**src/rtl/bp_gshare_btb_pkg.sv**
```systemverilog
// Shared types and constants for the gshare/bimodal branch predictor with BTB.
// Entry struct uses the default widths; bp_gshare_btb passes a width-matched twin to bp_btb.
package bp_pkg;

  typedef enum logic {
    BP_BIMODAL = 1'b0,
    BP_GSHARE  = 1'b1
  } bp_mode_e;

  typedef enum logic {
    INIT  = 1'b0,
    READY = 1'b1
  } bp_state_e;

  typedef logic [1:0] bp_cnt_t;

  localparam int unsigned BP_XLEN_DEF  = 32;
  localparam int unsigned BP_TAG_W_DEF = 8;

  typedef struct packed {
    logic                    valid;
    logic [BP_TAG_W_DEF-1:0] tag;
    logic [BP_XLEN_DEF-1:0]  target;
  } bp_btb_entry_t;

  localparam bp_cnt_t BP_CNT_INIT = 2'b01;

  function automatic bp_cnt_t bp_cnt_next(input bp_cnt_t c, input logic taken);
    if (taken) return (c == 2'b11) ? c : c + 2'b01;
    return (c == 2'b00) ? c : c - 2'b01;
  endfunction

endpackage

```
**src/rtl/bp_gshare_btb_if.sv**
```systemverilog
// Prediction request/response and branch resolution bus between IFU/EXU and predictor.
interface bp_gshare_btb_if #(
    parameter int unsigned XLEN  = 32,
    parameter int unsigned GHR_W = 6
);
  logic             lookup_valid;
  logic [XLEN-1:0]  lookup_pc;
  logic             pred_valid;
  logic             pred_taken;
  logic [XLEN-1:0]  pred_target;
  logic [GHR_W-1:0] pred_ghr;
  logic             upd_valid;
  logic [XLEN-1:0]  upd_pc;
  logic             upd_taken;
  logic [XLEN-1:0]  upd_target;
  logic [GHR_W-1:0] upd_ghr;
  logic             upd_mispredict;
  logic             ready;

  modport master (
    output lookup_valid, lookup_pc,
    output upd_valid, upd_pc, upd_taken, upd_target, upd_ghr, upd_mispredict,
    input  pred_valid, pred_taken, pred_target, pred_ghr, ready
  );

  modport slave (
    input  lookup_valid, lookup_pc,
    input  upd_valid, upd_pc, upd_taken, upd_target, upd_ghr, upd_mispredict,
    output pred_valid, pred_taken, pred_target, pred_ghr, ready
  );
endinterface

```
**src/rtl/bp_gshare_btb_btb.sv**
```systemverilog
// Branch target buffer array: valid/tag/target per index, async read, one sync write port.
module bp_btb
  import bp_pkg::*;
#(
    parameter int unsigned IDX_W   = 6,
    parameter type         entry_t = bp_btb_entry_t
) (
    input  logic             clk,
    input  logic [IDX_W-1:0] raddr,
    output entry_t           rdata,
    input  logic             we,
    input  logic [IDX_W-1:0] waddr,
    input  entry_t           wdata
);

  entry_t mem [2**IDX_W];

  always_ff @(posedge clk) begin
    if (we) mem[waddr] <= wdata;
  end

  assign rdata = mem[raddr];

endmodule

```
**src/rtl/bp_gshare_btb.sv**
```systemverilog
// Gshare/bimodal direction predictor with BTB: 2-bit counters, speculative GHR,
// init sweep after reset, one-cycle registered prediction.
module bp_gshare_btb
  import bp_pkg::*;
#(
    parameter int unsigned XLEN  = 32,
    parameter int unsigned IDX_W = 6,
    parameter int unsigned TAG_W = 8,
    parameter int unsigned GHR_W = 6,
    parameter bp_mode_e    MODE  = BP_GSHARE
) (
    input logic            clk,
    input logic            rst_n,
    bp_gshare_btb_if.slave bus
);

  localparam int unsigned ENTRIES = 2**IDX_W;
  localparam int unsigned HIST_W  = (GHR_W < IDX_W) ? GHR_W : IDX_W;

  typedef struct packed {
    logic             valid;
    logic [TAG_W-1:0] tag;
    logic [XLEN-1:0]  target;
  } entry_t;

  // History folded into the index: zero-extended or truncated; ignored in bimodal mode.
  function automatic logic [IDX_W-1:0] fold_hist(input logic [GHR_W-1:0] g);
    logic [IDX_W-1:0] h;
    h = '0;
    if (MODE == BP_GSHARE) h[HIST_W-1:0] = g[HIST_W-1:0];
    return h;
  endfunction

  bp_state_e        state_q, state_d;
  logic [IDX_W-1:0] init_idx_q, init_idx_d;
  logic [GHR_W-1:0] ghr_q, ghr_d;
  bp_cnt_t          cnt_q [ENTRIES];

  logic             pred_valid_q, pred_taken_q;
  logic [XLEN-1:0]  pred_target_q;
  logic [GHR_W-1:0] pred_ghr_q;

  logic             look_acc, upd_acc, look_hit, look_taken, btb_we;
  logic [IDX_W-1:0] look_idx, upd_idx, btb_waddr;
  logic [TAG_W-1:0] look_tag, upd_tag;
  logic [XLEN-1:0]  look_target;
  entry_t           look_entry, btb_wdata;
  logic             unused_upd_pc_bits;

  assign look_acc = (state_q == READY) && bus.lookup_valid;
  assign upd_acc  = (state_q == READY) && bus.upd_valid;

  assign look_idx = bus.lookup_pc[IDX_W+1:2] ^ fold_hist(ghr_q);
  assign upd_idx  = bus.upd_pc[IDX_W+1:2] ^ fold_hist(bus.upd_ghr);
  assign look_tag = bus.lookup_pc[IDX_W+TAG_W+1:IDX_W+2];
  assign upd_tag  = bus.upd_pc[IDX_W+TAG_W+1:IDX_W+2];

  assign unused_upd_pc_bits = ^{bus.upd_pc[XLEN-1:IDX_W+TAG_W+2], bus.upd_pc[1:0]};

  bp_btb #(
    .IDX_W   (IDX_W),
    .entry_t (entry_t)
  ) u_btb (
    .clk   (clk),
    .raddr (look_idx),
    .rdata (look_entry),
    .we    (btb_we),
    .waddr (btb_waddr),
    .wdata (btb_wdata)
  );

  assign look_hit    = look_entry.valid && (look_entry.tag == look_tag);
  assign look_taken  = look_hit && cnt_q[look_idx][1];
  assign look_target = look_taken ? look_entry.target : bus.lookup_pc + XLEN'(4);

  // The sweep owns the BTB write port until READY; afterwards only taken updates write.
  always_comb begin
    btb_we    = 1'b0;
    btb_waddr = upd_idx;
    btb_wdata = '0;
    if (rst_n) begin
      if (state_q == INIT) begin
        btb_we    = 1'b1;
        btb_waddr = init_idx_q;
      end else if (upd_acc && bus.upd_taken) begin
        btb_we    = 1'b1;
        btb_wdata = '{valid: 1'b1, tag: upd_tag, target: bus.upd_target};
      end
    end
  end

  always_comb begin
    state_d    = state_q;
    init_idx_d = init_idx_q;
    case (state_q)
      INIT: begin
        init_idx_d = init_idx_q + 1'b1;
        if (init_idx_q == '1) state_d = READY;
      end
      READY: ;
      default: state_d = INIT;
    endcase
  end

  // A mispredict repair takes priority over the speculative shift of the same cycle.
  always_comb begin
    ghr_d = ghr_q;
    if (look_acc) ghr_d = {ghr_q[GHR_W-2:0], look_taken};
    if (upd_acc && bus.upd_mispredict) ghr_d = {bus.upd_ghr[GHR_W-2:0], bus.upd_taken};
  end

  always_ff @(posedge clk) begin
    if (!rst_n) begin
      state_q       <= INIT;
      init_idx_q    <= '0;
      ghr_q         <= '0;
      pred_valid_q  <= 1'b0;
      pred_taken_q  <= 1'b0;
      pred_target_q <= '0;
      pred_ghr_q    <= '0;
    end else begin
      state_q      <= state_d;
      init_idx_q   <= init_idx_d;
      ghr_q        <= ghr_d;
      pred_valid_q <= look_acc;
      if (look_acc) begin
        pred_taken_q  <= look_taken;
        pred_target_q <= look_target;
        pred_ghr_q    <= ghr_q;
      end
    end
  end

  always_ff @(posedge clk) begin
    if (rst_n) begin
      if (state_q == INIT) cnt_q[init_idx_q] <= BP_CNT_INIT;
      else if (upd_acc) cnt_q[upd_idx] <= bp_cnt_next(cnt_q[upd_idx], bus.upd_taken);
    end
  end

  assign bus.pred_valid  = pred_valid_q;
  assign bus.pred_taken  = pred_taken_q;
  assign bus.pred_target = pred_target_q;
  assign bus.pred_ghr    = pred_ghr_q;
  assign bus.ready       = (state_q == READY);

endmodule

```
**src/flat_wrapper.sv**
```systemverilog
// flat-port wrapper written by rule: the top's interface ports become plain ports
module bp_gshare_btb_flat import bp_pkg::*;
#(
    parameter int unsigned XLEN  = 32,
    parameter int unsigned IDX_W = 6,
    parameter int unsigned TAG_W = 8,
    parameter int unsigned GHR_W = 6,
    parameter bp_mode_e    MODE  = BP_GSHARE
)
  (clk, rst_n, bus_lookup_valid, bus_lookup_pc, bus_upd_valid, bus_upd_pc, bus_upd_taken, bus_upd_target, bus_upd_ghr, bus_upd_mispredict, bus_pred_valid, bus_pred_taken, bus_pred_target, bus_pred_ghr, bus_ready);
  bp_gshare_btb_if #(.XLEN(XLEN), .GHR_W(GHR_W)) bus_i ();
  input logic clk;
  input logic rst_n;
  input wire logic [$bits(bus_i.lookup_valid)-1:0] bus_lookup_valid;
  input wire logic [$bits(bus_i.lookup_pc)-1:0] bus_lookup_pc;
  input wire logic [$bits(bus_i.upd_valid)-1:0] bus_upd_valid;
  input wire logic [$bits(bus_i.upd_pc)-1:0] bus_upd_pc;
  input wire logic [$bits(bus_i.upd_taken)-1:0] bus_upd_taken;
  input wire logic [$bits(bus_i.upd_target)-1:0] bus_upd_target;
  input wire logic [$bits(bus_i.upd_ghr)-1:0] bus_upd_ghr;
  input wire logic [$bits(bus_i.upd_mispredict)-1:0] bus_upd_mispredict;
  output wire logic [$bits(bus_i.pred_valid)-1:0] bus_pred_valid;
  output wire logic [$bits(bus_i.pred_taken)-1:0] bus_pred_taken;
  output wire logic [$bits(bus_i.pred_target)-1:0] bus_pred_target;
  output wire logic [$bits(bus_i.pred_ghr)-1:0] bus_pred_ghr;
  output wire logic [$bits(bus_i.ready)-1:0] bus_ready;
  assign bus_i.lookup_valid = bus_lookup_valid;
  assign bus_i.lookup_pc = bus_lookup_pc;
  assign bus_i.upd_valid = bus_upd_valid;
  assign bus_i.upd_pc = bus_upd_pc;
  assign bus_i.upd_taken = bus_upd_taken;
  assign bus_i.upd_target = bus_upd_target;
  assign bus_i.upd_ghr = bus_upd_ghr;
  assign bus_i.upd_mispredict = bus_upd_mispredict;
  assign bus_pred_valid = bus_i.pred_valid;
  assign bus_pred_taken = bus_i.pred_taken;
  assign bus_pred_target = bus_i.pred_target;
  assign bus_pred_ghr = bus_i.pred_ghr;
  assign bus_ready = bus_i.ready;
  bp_gshare_btb #(.XLEN(XLEN), .IDX_W(IDX_W), .TAG_W(TAG_W), .GHR_W(GHR_W), .MODE(MODE)) u_core (.clk(clk), .rst_n(rst_n), .bus(bus_i));
endmodule
```
**config.mk**
```make
export PLATFORM = asap7
export DESIGN_NAME = bp_gshare_btb_flat
export DESIGN_NICKNAME = d
export VERILOG_FILES = /design/src/rtl/bp_gshare_btb_pkg.sv /design/src/rtl/bp_gshare_btb_if.sv /design/src/rtl/bp_gshare_btb_btb.sv /design/src/rtl/bp_gshare_btb.sv /design/src/flat_wrapper.sv
export SDC_FILE = /design/constraint.sdc
export NUM_CORES = 2
export LEC_CHECK = 0
export BUFFER_PORTS_ARGS = -buffer_cell BUFx4_ASAP7_75t_R
export CORE_AREA = 1.5 1.5 62 62.2
export CORNER = WC
export CTS_CLUSTER_DIAMETER = 8
export CTS_CLUSTER_SIZE = 30
export DETAILED_ROUTE_END_ITERATION = 7
export DIE_AREA = 0 0 63.5 63.7
export GPL_ROUTABILITY_DRIVEN = 0
export PLACE_DENSITY = 0.7
export SLEW_MARGIN = 10
export SYNTH_ARGS = -nofsm -noshare
export SYNTH_HDL_FRONTEND = slang
export SYNTH_SLANG_ARGS = --single-unit
```
**constraint.sdc**
```tcl
# times in ps, capacitances in fF
create_clock -name clk -period 970 [get_ports clk]
set_input_delay 145.5 -clock clk [delete_from_list [all_inputs] [get_ports clk]]
set_output_delay 145.5 -clock clk [all_outputs]
set_load 2 [all_outputs]
```
**asap7_excerpts/config.mk**
```make
# From asap7/config.mk (excerpt)
# A value set with ?= is a default, which the design's own settings replace.
export DONT_USE_CELLS          = *x1p*_ASAP7* *xp*_ASAP7*
export DONT_USE_CELLS          += SDF* ICG*
export PLACE_DENSITY ?= 0.60
export MIN_ROUTING_LAYER       ?= M2
export MIN_CLK_ROUTING_LAYER   ?= M4
export MAX_ROUTING_LAYER       ?= M7
```
**asap7_excerpts/tech.lef**
```lef
# From asap7/lef/asap7_tech_1x_201209.lef (excerpt)
LAYER M2
  TYPE ROUTING ;
  DIRECTION HORIZONTAL ;
  WIDTH 0.018 ;
  PITCH 0.045 0.036 ;
END M2
LAYER M3
  TYPE ROUTING ;
  DIRECTION VERTICAL ;
  PITCH 0.036 ;
  WIDTH 0.018 ;
END M3
LAYER M4
  TYPE ROUTING ;
  DIRECTION HORIZONTAL ;
  PITCH 0.048 ;
  WIDTH 0.024 ;
END M4
LAYER M5
  TYPE ROUTING ;
  DIRECTION VERTICAL ;
  PITCH 0.048 ;
  WIDTH 0.024 ;
END M5
LAYER M6
  TYPE ROUTING ;
  DIRECTION HORIZONTAL ;
  PITCH 0.064 ;
  WIDTH 0.032 ;
END M6
LAYER M7
  TYPE ROUTING ;
  DIRECTION VERTICAL ;
  PITCH 0.064 ;
  WIDTH 0.032 ;
  TYPE ROUTING ;
  DIRECTION VERTICAL ;
END M7
# From asap7/lef/asap7sc7p5t_28_R_1x_220121a.lef (excerpt)
SITE asap7sc7p5t
  CLASS CORE ;
  SIZE 0.054 BY 0.270 ;
END asap7sc7p5t
```
**asap7_excerpts/setRC.tcl**
```tcl
# From asap7/setRC.tcl (excerpt)
# Resistance in kohm and capacitance in fF, per um of wire. Final timing uses extracted values instead.
set_layer_rc -layer M2 -resistance 4.62311E-02 -capacitance 1.84542E-01
set_layer_rc -layer M3 -resistance 3.63251E-02 -capacitance 1.53955E-01
set_layer_rc -layer M4 -resistance 2.03083E-02 -capacitance 1.89434E-01
set_layer_rc -layer M5 -resistance 1.93005E-02 -capacitance 1.71593E-01
set_layer_rc -layer M6 -resistance 1.18619E-02 -capacitance 1.76146E-01
set_layer_rc -layer M7 -resistance 1.25311E-02 -capacitance 1.47030E-01
set_wire_rc -signal -resistance 3.23151E-02 -capacitance 1.73323E-01
set_wire_rc -clock -resistance 5.13971E-02 -capacitance 1.44549E-01
```
**asap7_excerpts/cells.lib**
```liberty
/* Excerpt of the cell library that the flow read, with its values unchanged. Cells: for some kinds
   of gate, the type with the most instances after synthesis. It also covers part of the worst setup
   path after synthesis. Delay tables are given for some arcs of that path. Of an arc's conditions,
   only those that set its delay on the path are kept. All files have the units and conditions of
   the first. Other cells, attributes and tables are omitted. */
/* asap7/lib/NLDM/asap7sc7p5t_AO_RVT_SS_nldm_211120.lib.gz */
library (asap7sc7p5t_AO_RVT_SS_nldm_211120) {
  delay_model : table_lookup;
  capacitive_load_unit (1,ff);
  leakage_power_unit : "1pW";
  time_unit : "1ps";
  voltage_unit : "1V";
  input_threshold_pct_fall : 50;
  input_threshold_pct_rise : 50;
  nom_temperature : 100;
  nom_voltage : 0.63;
  output_threshold_pct_fall : 50;
  output_threshold_pct_rise : 50;
  slew_lower_threshold_pct_fall : 10;
  slew_lower_threshold_pct_rise : 10;
  slew_upper_threshold_pct_fall : 90;
  slew_upper_threshold_pct_rise : 90;
  operating_conditions (PVT_0P63V_100C) {
    process : 1;
    temperature : 100;
    voltage : 0.63;
  }
  cell (AO21x1_ASAP7_75t_R) {
    area : 0.08748;
    leakage_power () {
      value : 1595.57;
    }
    pin (Y) {
      direction : output;
      function : "(A1 * A2) + (B)";
      max_capacitance : 46.08;
    }
    pin (A1) {
      direction : input;
      capacitance : 0.514506;
    }
    pin (A2) {
      direction : input;
      capacitance : 0.528252;
    }
    pin (B) {
      direction : input;
      capacitance : 0.529141;
    }
  }
}
/* asap7/lib/NLDM/asap7sc7p5t_INVBUF_RVT_SS_nldm_220122.lib.gz */
library (asap7sc7p5t_INVBUF_RVT_SS_nldm_211120) {
  cell (BUFx2_ASAP7_75t_R) {
    area : 0.0729;
    leakage_power () {
      value : 1885.9;
    }
    pin (Y) {
      direction : output;
      function : "A";
      max_capacitance : 92.16;
    }
    pin (A) {
      direction : input;
      capacitance : 0.5065;
    }
  }
}
/* asap7/lib/NLDM/asap7sc7p5t_OA_RVT_SS_nldm_211120.lib.gz */
library (asap7sc7p5t_OA_RVT_SS_nldm_211120) {
  lu_table_template (delay_template_7x7_x1) {
    variable_1 : input_net_transition;
    variable_2 : total_output_net_capacitance;
  }
  cell (OA211x2_ASAP7_75t_R) {
    area : 0.11664;
    pin (Y) {
      direction : output;
      function : "(A1 * B * C) + (A2 * B * C)";
      max_capacitance : 92.16;
      timing () {
        related_pin : "B";
        timing_sense : positive_unate;
        timing_type : combinational;
        when : "(A1 * A2 * C)";
        cell_fall (delay_template_7x7_x1) {
          index_1 ("5, 10, 20, 40, 80, 160, 320");
          index_2 ("1.44, 2.88, 5.76, 11.52, 23.04, 46.08, 92.16");
          values ( \
            "52.6754, 58.8834, 68.6641, 84.8274, 114.046, 170.411, 282.341", \
            "54.3689, 60.5942, 70.3764, 86.6268, 115.854, 172.225, 284.156", \
            "57.5715, 63.7942, 73.5612, 89.8033, 119.07, 175.448, 287.356", \
            "64.5959, 70.8144, 80.6286, 96.8584, 126.142, 182.533, 294.458", \
            "79.7972, 85.8514, 95.6142, 111.83, 141.093, 197.478, 309.389", \
            "105.545, 112.206, 122.343, 138.857, 168.102, 224.511, 336.308", \
            "141.372, 148.87, 160.256, 177.742, 207.79, 264.297, 376.009" \
          );
        }
      }
    }
    pin (A1) {
      direction : input;
      capacitance : 0.452518;
    }
    pin (A2) {
      direction : input;
      capacitance : 0.481403;
    }
    pin (B) {
      direction : input;
      capacitance : 0.364942;
    }
    pin (C) {
      direction : input;
      capacitance : 0.375156;
    }
  }
}
/* asap7/lib/NLDM/asap7sc7p5t_SEQ_RVT_SS_nldm_220123.lib */
library (asap7sc7p5t_SEQ_RVT_SS_nldm_220123) {
  cell (DFFHQNx1_ASAP7_75t_R) {
    area : 0.2916;
    leakage_power () {
      value : 3148.24;
    }
    pin (QN) {
      direction : output;
      function : "IQN";
      max_capacitance : 46.08;
    }
    pin (CLK) {
      direction : input;
      capacitance : 0.446638;
    }
    pin (D) {
      direction : input;
      capacitance : 0.524726;
    }
    ff (IQN,IQNN) {
      clocked_on : "CLK";
      next_state : "!D";
    }
  }
}
/* asap7/lib/NLDM/asap7sc7p5t_SIMPLE_RVT_SS_nldm_211120.lib.gz */
library (asap7sc7p5t_SIMPLE_RVT_SS_nldm_211120) {
  lu_table_template (delay_template_7x7_x1) {
    variable_1 : input_net_transition;
    variable_2 : total_output_net_capacitance;
  }
  cell (AND4x1_ASAP7_75t_R) {
    area : 0.10206;
    pin (Y) {
      direction : output;
      function : "(A * B * C * D)";
      max_capacitance : 46.08;
      timing () {
        related_pin : "D";
        timing_sense : positive_unate;
        timing_type : combinational;
        cell_rise (delay_template_7x7_x1) {
          index_1 ("5, 10, 20, 40, 80, 160, 320");
          index_2 ("0.72, 1.44, 2.88, 5.76, 11.52, 23.04, 46.08");
          values ( \
            "43.3914, 49.9069, 60.9127, 80.4772, 117.769, 191.556, 338.79", \
            "44.5257, 51.027, 62.0362, 81.602, 118.901, 192.684, 339.922", \
            "46.4281, 52.9465, 63.9305, 83.499, 120.806, 194.587, 341.828", \
            "49.7909, 56.275, 67.2258, 86.797, 124.097, 197.876, 345.118", \
            "55.1889, 61.8948, 73.0476, 92.7274, 130.075, 203.869, 351.122", \
            "63.6365, 70.4757, 81.997, 101.987, 139.692, 213.554, 360.796", \
            "76.2122, 83.6439, 95.6035, 116.203, 154.206, 228.543, 376.109" \
          );
        }
      }
    }
    pin (A) {
      direction : input;
      capacitance : 0.553061;
    }
    pin (B) {
      direction : input;
      capacitance : 0.510941;
    }
    pin (C) {
      direction : input;
      capacitance : 0.507309;
    }
    pin (D) {
      direction : input;
      capacitance : 0.526481;
    }
  }
  cell (NOR2x1_ASAP7_75t_R) {
    area : 0.08748;
    leakage_power () {
      value : 1352.53;
    }
    pin (Y) {
      direction : output;
      function : "(!A * !B)";
      max_capacitance : 46.08;
    }
    pin (A) {
      direction : input;
      capacitance : 0.940205;
    }
    pin (B) {
      direction : input;
      capacitance : 0.955654;
    }
  }
  cell (OR3x1_ASAP7_75t_R) {
    area : 0.08748;
    pin (Y) {
      direction : output;
      function : "(A) + (B) + (C)";
      max_capacitance : 46.08;
      timing () {
        related_pin : "C";
        timing_sense : positive_unate;
        timing_type : combinational;
        cell_fall (delay_template_7x7_x1) {
          index_1 ("5, 10, 20, 40, 80, 160, 320");
          index_2 ("0.72, 1.44, 2.88, 5.76, 11.52, 23.04, 46.08");
          values ( \
            "43.1336, 48.6578, 57.6897, 73.1781, 101.795, 157.706, 269.092", \
            "44.2832, 49.8127, 58.8612, 74.3498, 102.966, 158.86, 270.26", \
            "46.2898, 51.8108, 60.8392, 76.32, 104.954, 160.882, 272.265", \
            "49.9615, 55.4759, 64.4735, 79.9924, 108.598, 164.506, 275.89", \
            "55.8616, 61.5917, 70.8082, 86.4769, 115.17, 171.063, 282.463", \
            "63.9555, 70.0792, 79.7669, 95.8531, 124.937, 181.136, 292.48", \
            "75.9836, 82.5547, 92.858, 109.67, 139.301, 195.703, 307.468" \
          );
        }
      }
    }
    pin (A) {
      direction : input;
      capacitance : 0.549179;
    }
    pin (B) {
      direction : input;
      capacitance : 0.510903;
    }
    pin (C) {
      direction : input;
      capacitance : 0.511424;
    }
  }
}
```
==> Word level (Yosys, flattened, before mapping) <==
Memories as Yosys holds them, arrays and structs flattened.
Index checks and enable logic that the tools add are counted.
{ "word_totals": {"reg_bits": 53, "ramBits": 2752, "input_bits": 108, "mem_count": 2} }
{ "classes": {"add_sub_neg": 4, "eq_ne": 3, "muxes": 36, "bitwise_logic": 2, "reduce_logical": 9} }
{ "mem_list": {"columns": ["memory", "depth", "width", "rd", "rd_clocked_by_memory_dff", "wr", "line_no", "rtl"], "rows": [
  ["u_core.u_btb.mem", 64, 41, 1, 0, 1, "bp_gshare_btb_btb.sv:16", "entry_t mem [2**IDX_W];"],
  ["u_core.cnt_q", 64, 2, 2, 0, 1, "bp_gshare_btb.sv:37", "bp_cnt_t cnt_q [ENTRIES];"]
]} }
{ "ops": {"columns": ["operator", "count"], "rows": [
  ["41-bit 2-to-1 mux", 3],
  ["32-bit by 3-bit adder with 32-bit output (second input constant)", 1],
  ["32-bit 2-to-1 mux", 1],
  ["6-bit 2-to-1 mux", 5],
  ["1-bit 2-to-1 mux", 19],
  ["2-bit 2-to-1 mux", 8],
  ["6-bit XOR", 2],
  ["8-bit equality test", 1],
  ["6-bit by 1-bit adder with 6-bit output (second input constant)", 1],
  ["6-bit equality test (second input constant)", 1],
  ["1-bit logical AND", 6],
  ["2-bit by 1-bit adder with 2-bit output (second input constant)", 1],
  ["2-bit equality test (second input constant)", 1],
  ["2-bit zero test", 1],
  ["2-bit nonzero test", 1],
  ["2-bit OR reduction", 1],
  ["2-bit by 1-bit subtractor with 2-bit output (second input constant)", 1]
]} }

==> Depth between registers and ports, before layout <==
An unclocked memory read counts as a cell.
{ "logic_depth": {"word_depth": 10, "mapped_depth": 17} }

==> Hierarchy <==
Synthesis repeated with hierarchy kept, for this count alone.
{ "unflattened": {"hier_cells": 15126, "area_unflattened_um2": 1901.130} }
{ "by_module_without_submodules": {"columns": ["mod", "n_inst", "cells_each", "area_per_inst_um2", "seq_area_each_um2"], "rows": [
  ["bp_btb", 1, 13703, 1734.481, 765.158],
  ["bp_gshare_btb", 1, 1423, 166.649, 52.780]
]} }

==> Worst setup path after synthesis <==
No wires, ideal clock.
{ "synth_timing": {"path_type": "input port to flip-flop", "startpoint": "in bus_lookup_pc[5]", "endpoint": "reg u_core.pred_target_q[30], in the netlist u_core.bus.pred_target[30]", "setup_ps": 8.5, "arrival_time_ps": 811.4, "required_time_ps": 961.5, "path_slack_ps": 150.1, "stages": 12, "n_path_buf": 1, "cell_sequence": "AND5x1 AND4x1 AND5x1 AND3x1 AND5x1 AND3x1 AND3x1 AND3x1 XOR2x2 OR3x1 OA211x2 BUFx2"} }
{ "synth_via": {"elab_chain_len": 6, "word_cells_on_any_way": 8} }
{ "synth_lines": {"columns": ["element", "line_no", "rtl"], "rows": [
  ["start, declared", "flat_wrapper.sv:15", "input wire logic [$bits(bus_i.lookup_pc)-1:0] bus_lookup_pc;"],
  ["6-bit XOR", "bp_gshare_btb.sv:53", "assign look_idx = bus.lookup_pc[IDX_W+1:2] ^ fold_hist(ghr_q);"],
  ["memory 64 x 41 bit", null, null],
  ["8-bit equality test", "bp_gshare_btb.sv:72", "assign look_hit = look_entry.valid && (look_entry.tag == look_tag);"],
  ["1-bit logical AND", "bp_gshare_btb.sv:72", null],
  ["1-bit logical AND", "bp_gshare_btb.sv:73", "assign look_taken = look_hit && cnt_q[look_idx][1];"],
  ["32-bit 2-to-1 mux *", "bp_gshare_btb.sv:74", "assign look_target = look_taken ? look_entry.target : bus.lookup_pc + XLEN'(4);"],
  ["end signal, assigned", "bp_gshare_btb.sv:128", "pred_target_q <= look_target;"],
  ["end, declared", "bp_gshare_btb.sv:40", "logic [XLEN-1:0] pred_target_q;"]
]} }
Mark *: on every way between the ends. The rest lies on a longest branch, timed or not.
A chain may end at the register's enable or synchronous reset.

==> Worst setup path in the final report <==
{ "layout_timing": {"startpoint": "reg u_core.ghr_q[0]", "endpoint": "reg u_core.pred_target_q[13], in the netlist u_core.bus.pred_target[13]"} }
{ "layout_via": {"elab_chain_len": 6, "word_cells_on_any_way": 7} }
{ "layout_lines": {"columns": ["element", "line_no", "rtl"], "rows": [
  ["start, declared", "bp_gshare_btb.sv:36", "logic [GHR_W-1:0] ghr_q, ghr_d;"],
  ["start signal, assigned", "bp_gshare_btb.sv:124", "ghr_q <= ghr_d;"],
  ["6-bit XOR *", "bp_gshare_btb.sv:53", null],
  ["memory 64 x 41 bit", null, null],
  ["8-bit equality test", "bp_gshare_btb.sv:72", null],
  ["1-bit logical AND", "bp_gshare_btb.sv:72", null],
  ["1-bit logical AND", "bp_gshare_btb.sv:73", null],
  ["32-bit 2-to-1 mux *", "bp_gshare_btb.sv:74", null]
]} }
Marked as above.

==> The excerpt's cells in the synthesized netlist <==
{ "synth_cells_by_type": {"columns": ["lib_cell", "count", "area_um2"], "rows": [
  ["AO21x1", 4413, 386.049],
  ["DFFHQNx1", 2805, 817.938],
  ["NOR2x1", 2639, 230.860],
  ["BUFx2", 1492, 108.767],
  ["OA211x2", 648, 75.583],
  ["OR3x1", 297, 25.982],
  ["AND4x1", 12, 1.225],
  ["other types (30)", 2740, 245.381],
  ["total", 15046, 1891.784]
]} }

==> Worst setup path after synthesis, arc by arc <==
No wires, ideal clock.
{ "synth_launch": {"path_type": "input port to flip-flop", "input_arrival_ps": 145.5} }
{ "synth_arcs": {"columns": ["lib_cell", "arc", "edges", "input_slew_ps", "output_load_fF", "arc_delay_ps", "out_arrival_ps"], "rows": [
  ["AND5x1", "E->Y", "rise->rise", 0.0, 2.42, 68.5, 214.0],
  ["AND4x1", "D->Y", "rise->rise", 48.7, 3.23, 70.9, 284.8],
  ["AND5x1", "E->Y", "rise->rise", 57.2, 2.85, 81.3, 366.2],
  ["AND3x1", "B->Y", "rise->rise", 54.9, 1.37, 50.3, 416.5],
  ["AND5x1", "E->Y", "rise->rise", 29.8, 2.29, 73.7, 490.2],
  ["AND3x1", "C->Y", "rise->rise", 47.0, 2.29, 54.3, 544.5],
  ["AND3x1", "C->Y", "rise->rise", 41.7, 2.86, 57.5, 602.0],
  ["AND3x1", "C->Y", "rise->rise", 49.2, 0.90, 44.1, 646.1],
  ["XOR2x2", "B->Y", "rise->fall", 23.1, 0.51, 41.0, 687.2],
  ["OR3x1", "C->Y", "fall->fall", 14.2, 0.36, 42.4, 729.5],
  ["OA211x2", "B->Y", "fall->fall", 15.3, 0.51, 52.0, 781.5],
  ["BUFx2", "A->Y", "fall->fall", 19.7, 0.52, 29.9, 811.4]
]} }
{ "synth_capture": {"arrival_time_ps": 811.4, "required_time_ps": 961.5, "path_slack_ps": 150.1} }

==> flow_metrics.env <==
export IMPL_cp_end_kind="flip-flop"
export IMPL_holdBufCountCts=0
export IMPL_finalClockSkew_ps=18.8
export IMPL_crit_path_max_fanout=57
export IMPL_grt_pass1_wl_um=69200
export IMPL_drv_cap=0
export IMPL_drive_above_1_share_pct=23.1
export IMPL_cp_start_kind="flip-flop"
export IMPL_insertion_delay_ps=178
export IMPL_cts_tree="built"
export IMPL_clock_path_buffers=4
export IMPL_pre_cts_ws_ps=-40.2
export IMPL_final_fill_count=18700
export IMPL_tightestPinTransition_ps=302
export IMPL_path_cells="XNOR2x2, BUFx6f, BUFx6f, BUFx6f, OR2x2, OA211x2, AO21x1, OR2x2, OA211x2, OA21x2, OR3x1, NAND2x2, BUFx3, AND3x1, AO221x2"
export IMPL_worst_slack_ps=7.03
export IMPL_cp_arrival_ps=1108
export IMPL_synthDistinctLibCells=37
export IMPL_ios=149
export IMPL_synth_area_per_cell_um2=0.126
export IMPL_n_antenna_cell=0
export IMPL_ctsRootBufferMaster="BUFx16f"
export IMPL_cp_required_ps=1115
export IMPL_die_area_mm2=0.00404
export IMPL_area_growth_pct=4.84
export IMPL_layout_common_cells="4413 x AO21x1, 2804 x DFFHQNx1, 2639 x NOR2x1"
export IMPL_first_global_vias=113000
export IMPL_postCtsSetupBuffers=0
export IMPL_rsz0062_at_grt="no"
export IMPL_whs_path_depth=3
export IMPL_final_core_util_pct=54.2
export IMPL_start_util_pct=51.7
export IMPL_syn_area_mm2=0.00189
export IMPL_core_mm2=0.00366
export IMPL_outcome="finished, final reports clean"
export IMPL_hold_viol=0
export IMPL_p_per_area_mw_per_mm2=4680
export IMPL_portBuffers=130
export IMPL_p_leak_nw=24200
export IMPL_yosysWarningCount=1
export IMPL_hold_path_class="in2reg"
export IMPL_cts_clk_slew_worst_paths_ps=26
export IMPL_yosys_register_bits=2805
export IMPL_reg2regPathDepth=15
export IMPL_vias_per_cell=8.61
export IMPL_fin_crit_sh_pct=99.3
export IMPL_fmax_mhz=1040
export IMPL_wirelength_um=48300
export IMPL_clock_sinks=2805
export IMPL_first_iter_violations=3399
export IMPL_ys_seq_area_share_pct=43.2
export IMPL_critPathKind="reg2reg"
export IMPL_relSlewSlack_pct=5.64
export IMPL_die_y_um=63.7
export IMPL_cp_common_cell="BUFx6f"
export IMPL_grt_use_total_pct=13.7
export IMPL_critPathMaxStageDelay_ps=115
export IMPL_grt_max_degree=86
export IMPL_report_final_slew_viol_count=0
export IMPL_hpwl_um=30900
export IMPL_post_route_min_period_ps=963
export IMPL_peakVddDrop_mv=2.28
export IMPL_cts_resized=1
export IMPL_htreeDepth=4
export IMPL_worst_path_max_delay_cell="DFFHQNx2"
export IMPL_gr_total_overflow=0
export IMPL_synth_fp_nets=15200
export IMPL_nets=14500
export IMPL_vias=131000
export IMPL_numCtsBuffers=163
export IMPL_drcViolationCount=0
export IMPL_wire_per_inst_um=3.17
export IMPL_setup_violations=0
export IMPL_first_pass_iters=6
export IMPL_final_common_cell="AO21x1"
export IMPL_hold_ws_ps=41.6
export IMPL_synthCells=15000
export IMPL_floorplan_rows=224
export IMPL_die_w_um=63.5
export IMPL_ant_nets=0
[stage by stage]
stage                     total power [mW]  instance area, um^2  instances  TNS (ps)
after floorplan                       6.49                 1890      15000         0
after global placement                6.68                 1880      14900     -71.3
after detailed placement              6.70                 1880      14900     -71.3
after CTS                             9.28                 1980      15200         0
after global routing                  9.51                 1980      15200         0
final                                 9.29                 1980      15200         0
[cell families after synthesis]
kind of cell | Yosys count | synth area share (%)
AO/OA/AOI/OAI | 5387 | 26.5
flip-flops | 2805 | 43.2
XOR/XNOR | 56 | 0.475
adder cells (fa/ha/maj) | 2 | 0.0139
buffers and inverters | 1779 | 6.51
AND/OR/NAND/NOR | 5017 | 23.3
[power by group]
group	switching, mW	leakage [nW]	internal, mW	total [mW]
registers	0.496	9110	4.02	4.53
logic	0.743	13100	1.36	2.12
clock network	1.10	2050	1.55	2.65
[cells in the mapped netlist]
cell type  instances  area, um^2
XNOR2x2           33        5.29
AO32x1             5       0.583
OR2x2            289        25.3
MAJx2              2       0.262
AND3x1           283        24.8
AO22x1             1       0.131
INVx1            253        11.1
BUFx4f             3       0.350
OAI21x1           86        10.0
XOR2x2            23        3.69
NOR3x1            10        1.60
OA222x2            1       0.175
BUFx6f             4       0.583
OR3x1            297        26.0
OR5x1              1       0.117
AO221x2            9        1.44
BUFx2           1492         109
NAND2x1          350        30.6
AO221x1            6       0.875
OA33x2            58        8.46
AO21x1          4413         386
BUFx3             26        2.27
OR3x2              1       0.102
NAND3x1            2       0.321
OA22x2             9        1.31
OA211x2          648        75.6
AOI211x1          11        1.92
OA21x2           121        12.3
AOI21x1           18        2.10
OR4x1              9       0.919
AND2x2          1119        97.9
AND5x1             5       0.583
DFFHQNx1        2805         818
AND4x1            12        1.22
NOR2x1          2639         231
OA31x2             1       0.219
INVx3              1      0.0729
[registers in the layout, summed over array words and instances (netlist names)]
signal                  cells
u_core.bus.pred_ghr         6
u_core.bus.pred_taken       1
u_core.ghr_q                6
u_core.bus.pred_valid       1
u_core.u_btb.mem         2624
u_core.bus.pred_target     32
u_core.init_idx_q           6
u_core.cnt_q              128
u_core.bus.ready            1
[worst max-delay path, delay by kind of cell, from the launching register on]
kind | cells | cell delay (ps)
flops | 1 | 115
xor+xnor | 1 | 94
simple gates | 5 | 230
compound gates | 5 | 219
buf+inv | 4 | 214
[final cells by class]
class                   count  area, um^2  share of cell area [%]
clock buffers             205        80.1                    4.04
clock inverters            94        26.7                    1.35
inverters                 254        11.2                   0.562
multi-input cells       10500         951                    47.9
flip-flops and latches   2805         818                    41.2
well taps                 674        19.7                   0.991
repair buffers            748        77.1                    3.89
[worst paths after layout]
check / startpoint / to / slack [ps]
hold / removal: bus_lookup_pc[1] / u_core.bus.pred_target[1] / 42
setup / recovery: u_core.ghr_q[0] / u_core.bus.pred_target[13] / 7
setup reg to reg: u_core.ghr_q[0] / u_core.bus.pred_target[13] / 7
hold reg to reg: u_core.bus.pred_ghr[2] / u_core.bus.pred_ghr[2] / 87
[metal layers]
metal	vias up	global-route usage, %	wire, um
M3	8299	28.4	23300
M1	49200	-	-
M5	8	1.94	1030
M6	0	0	7
M2	73000	32.9	17900
M4	611	3.47	6100
M7	-	0	0
No activity file was read; power rests on OpenSTA's default activity.
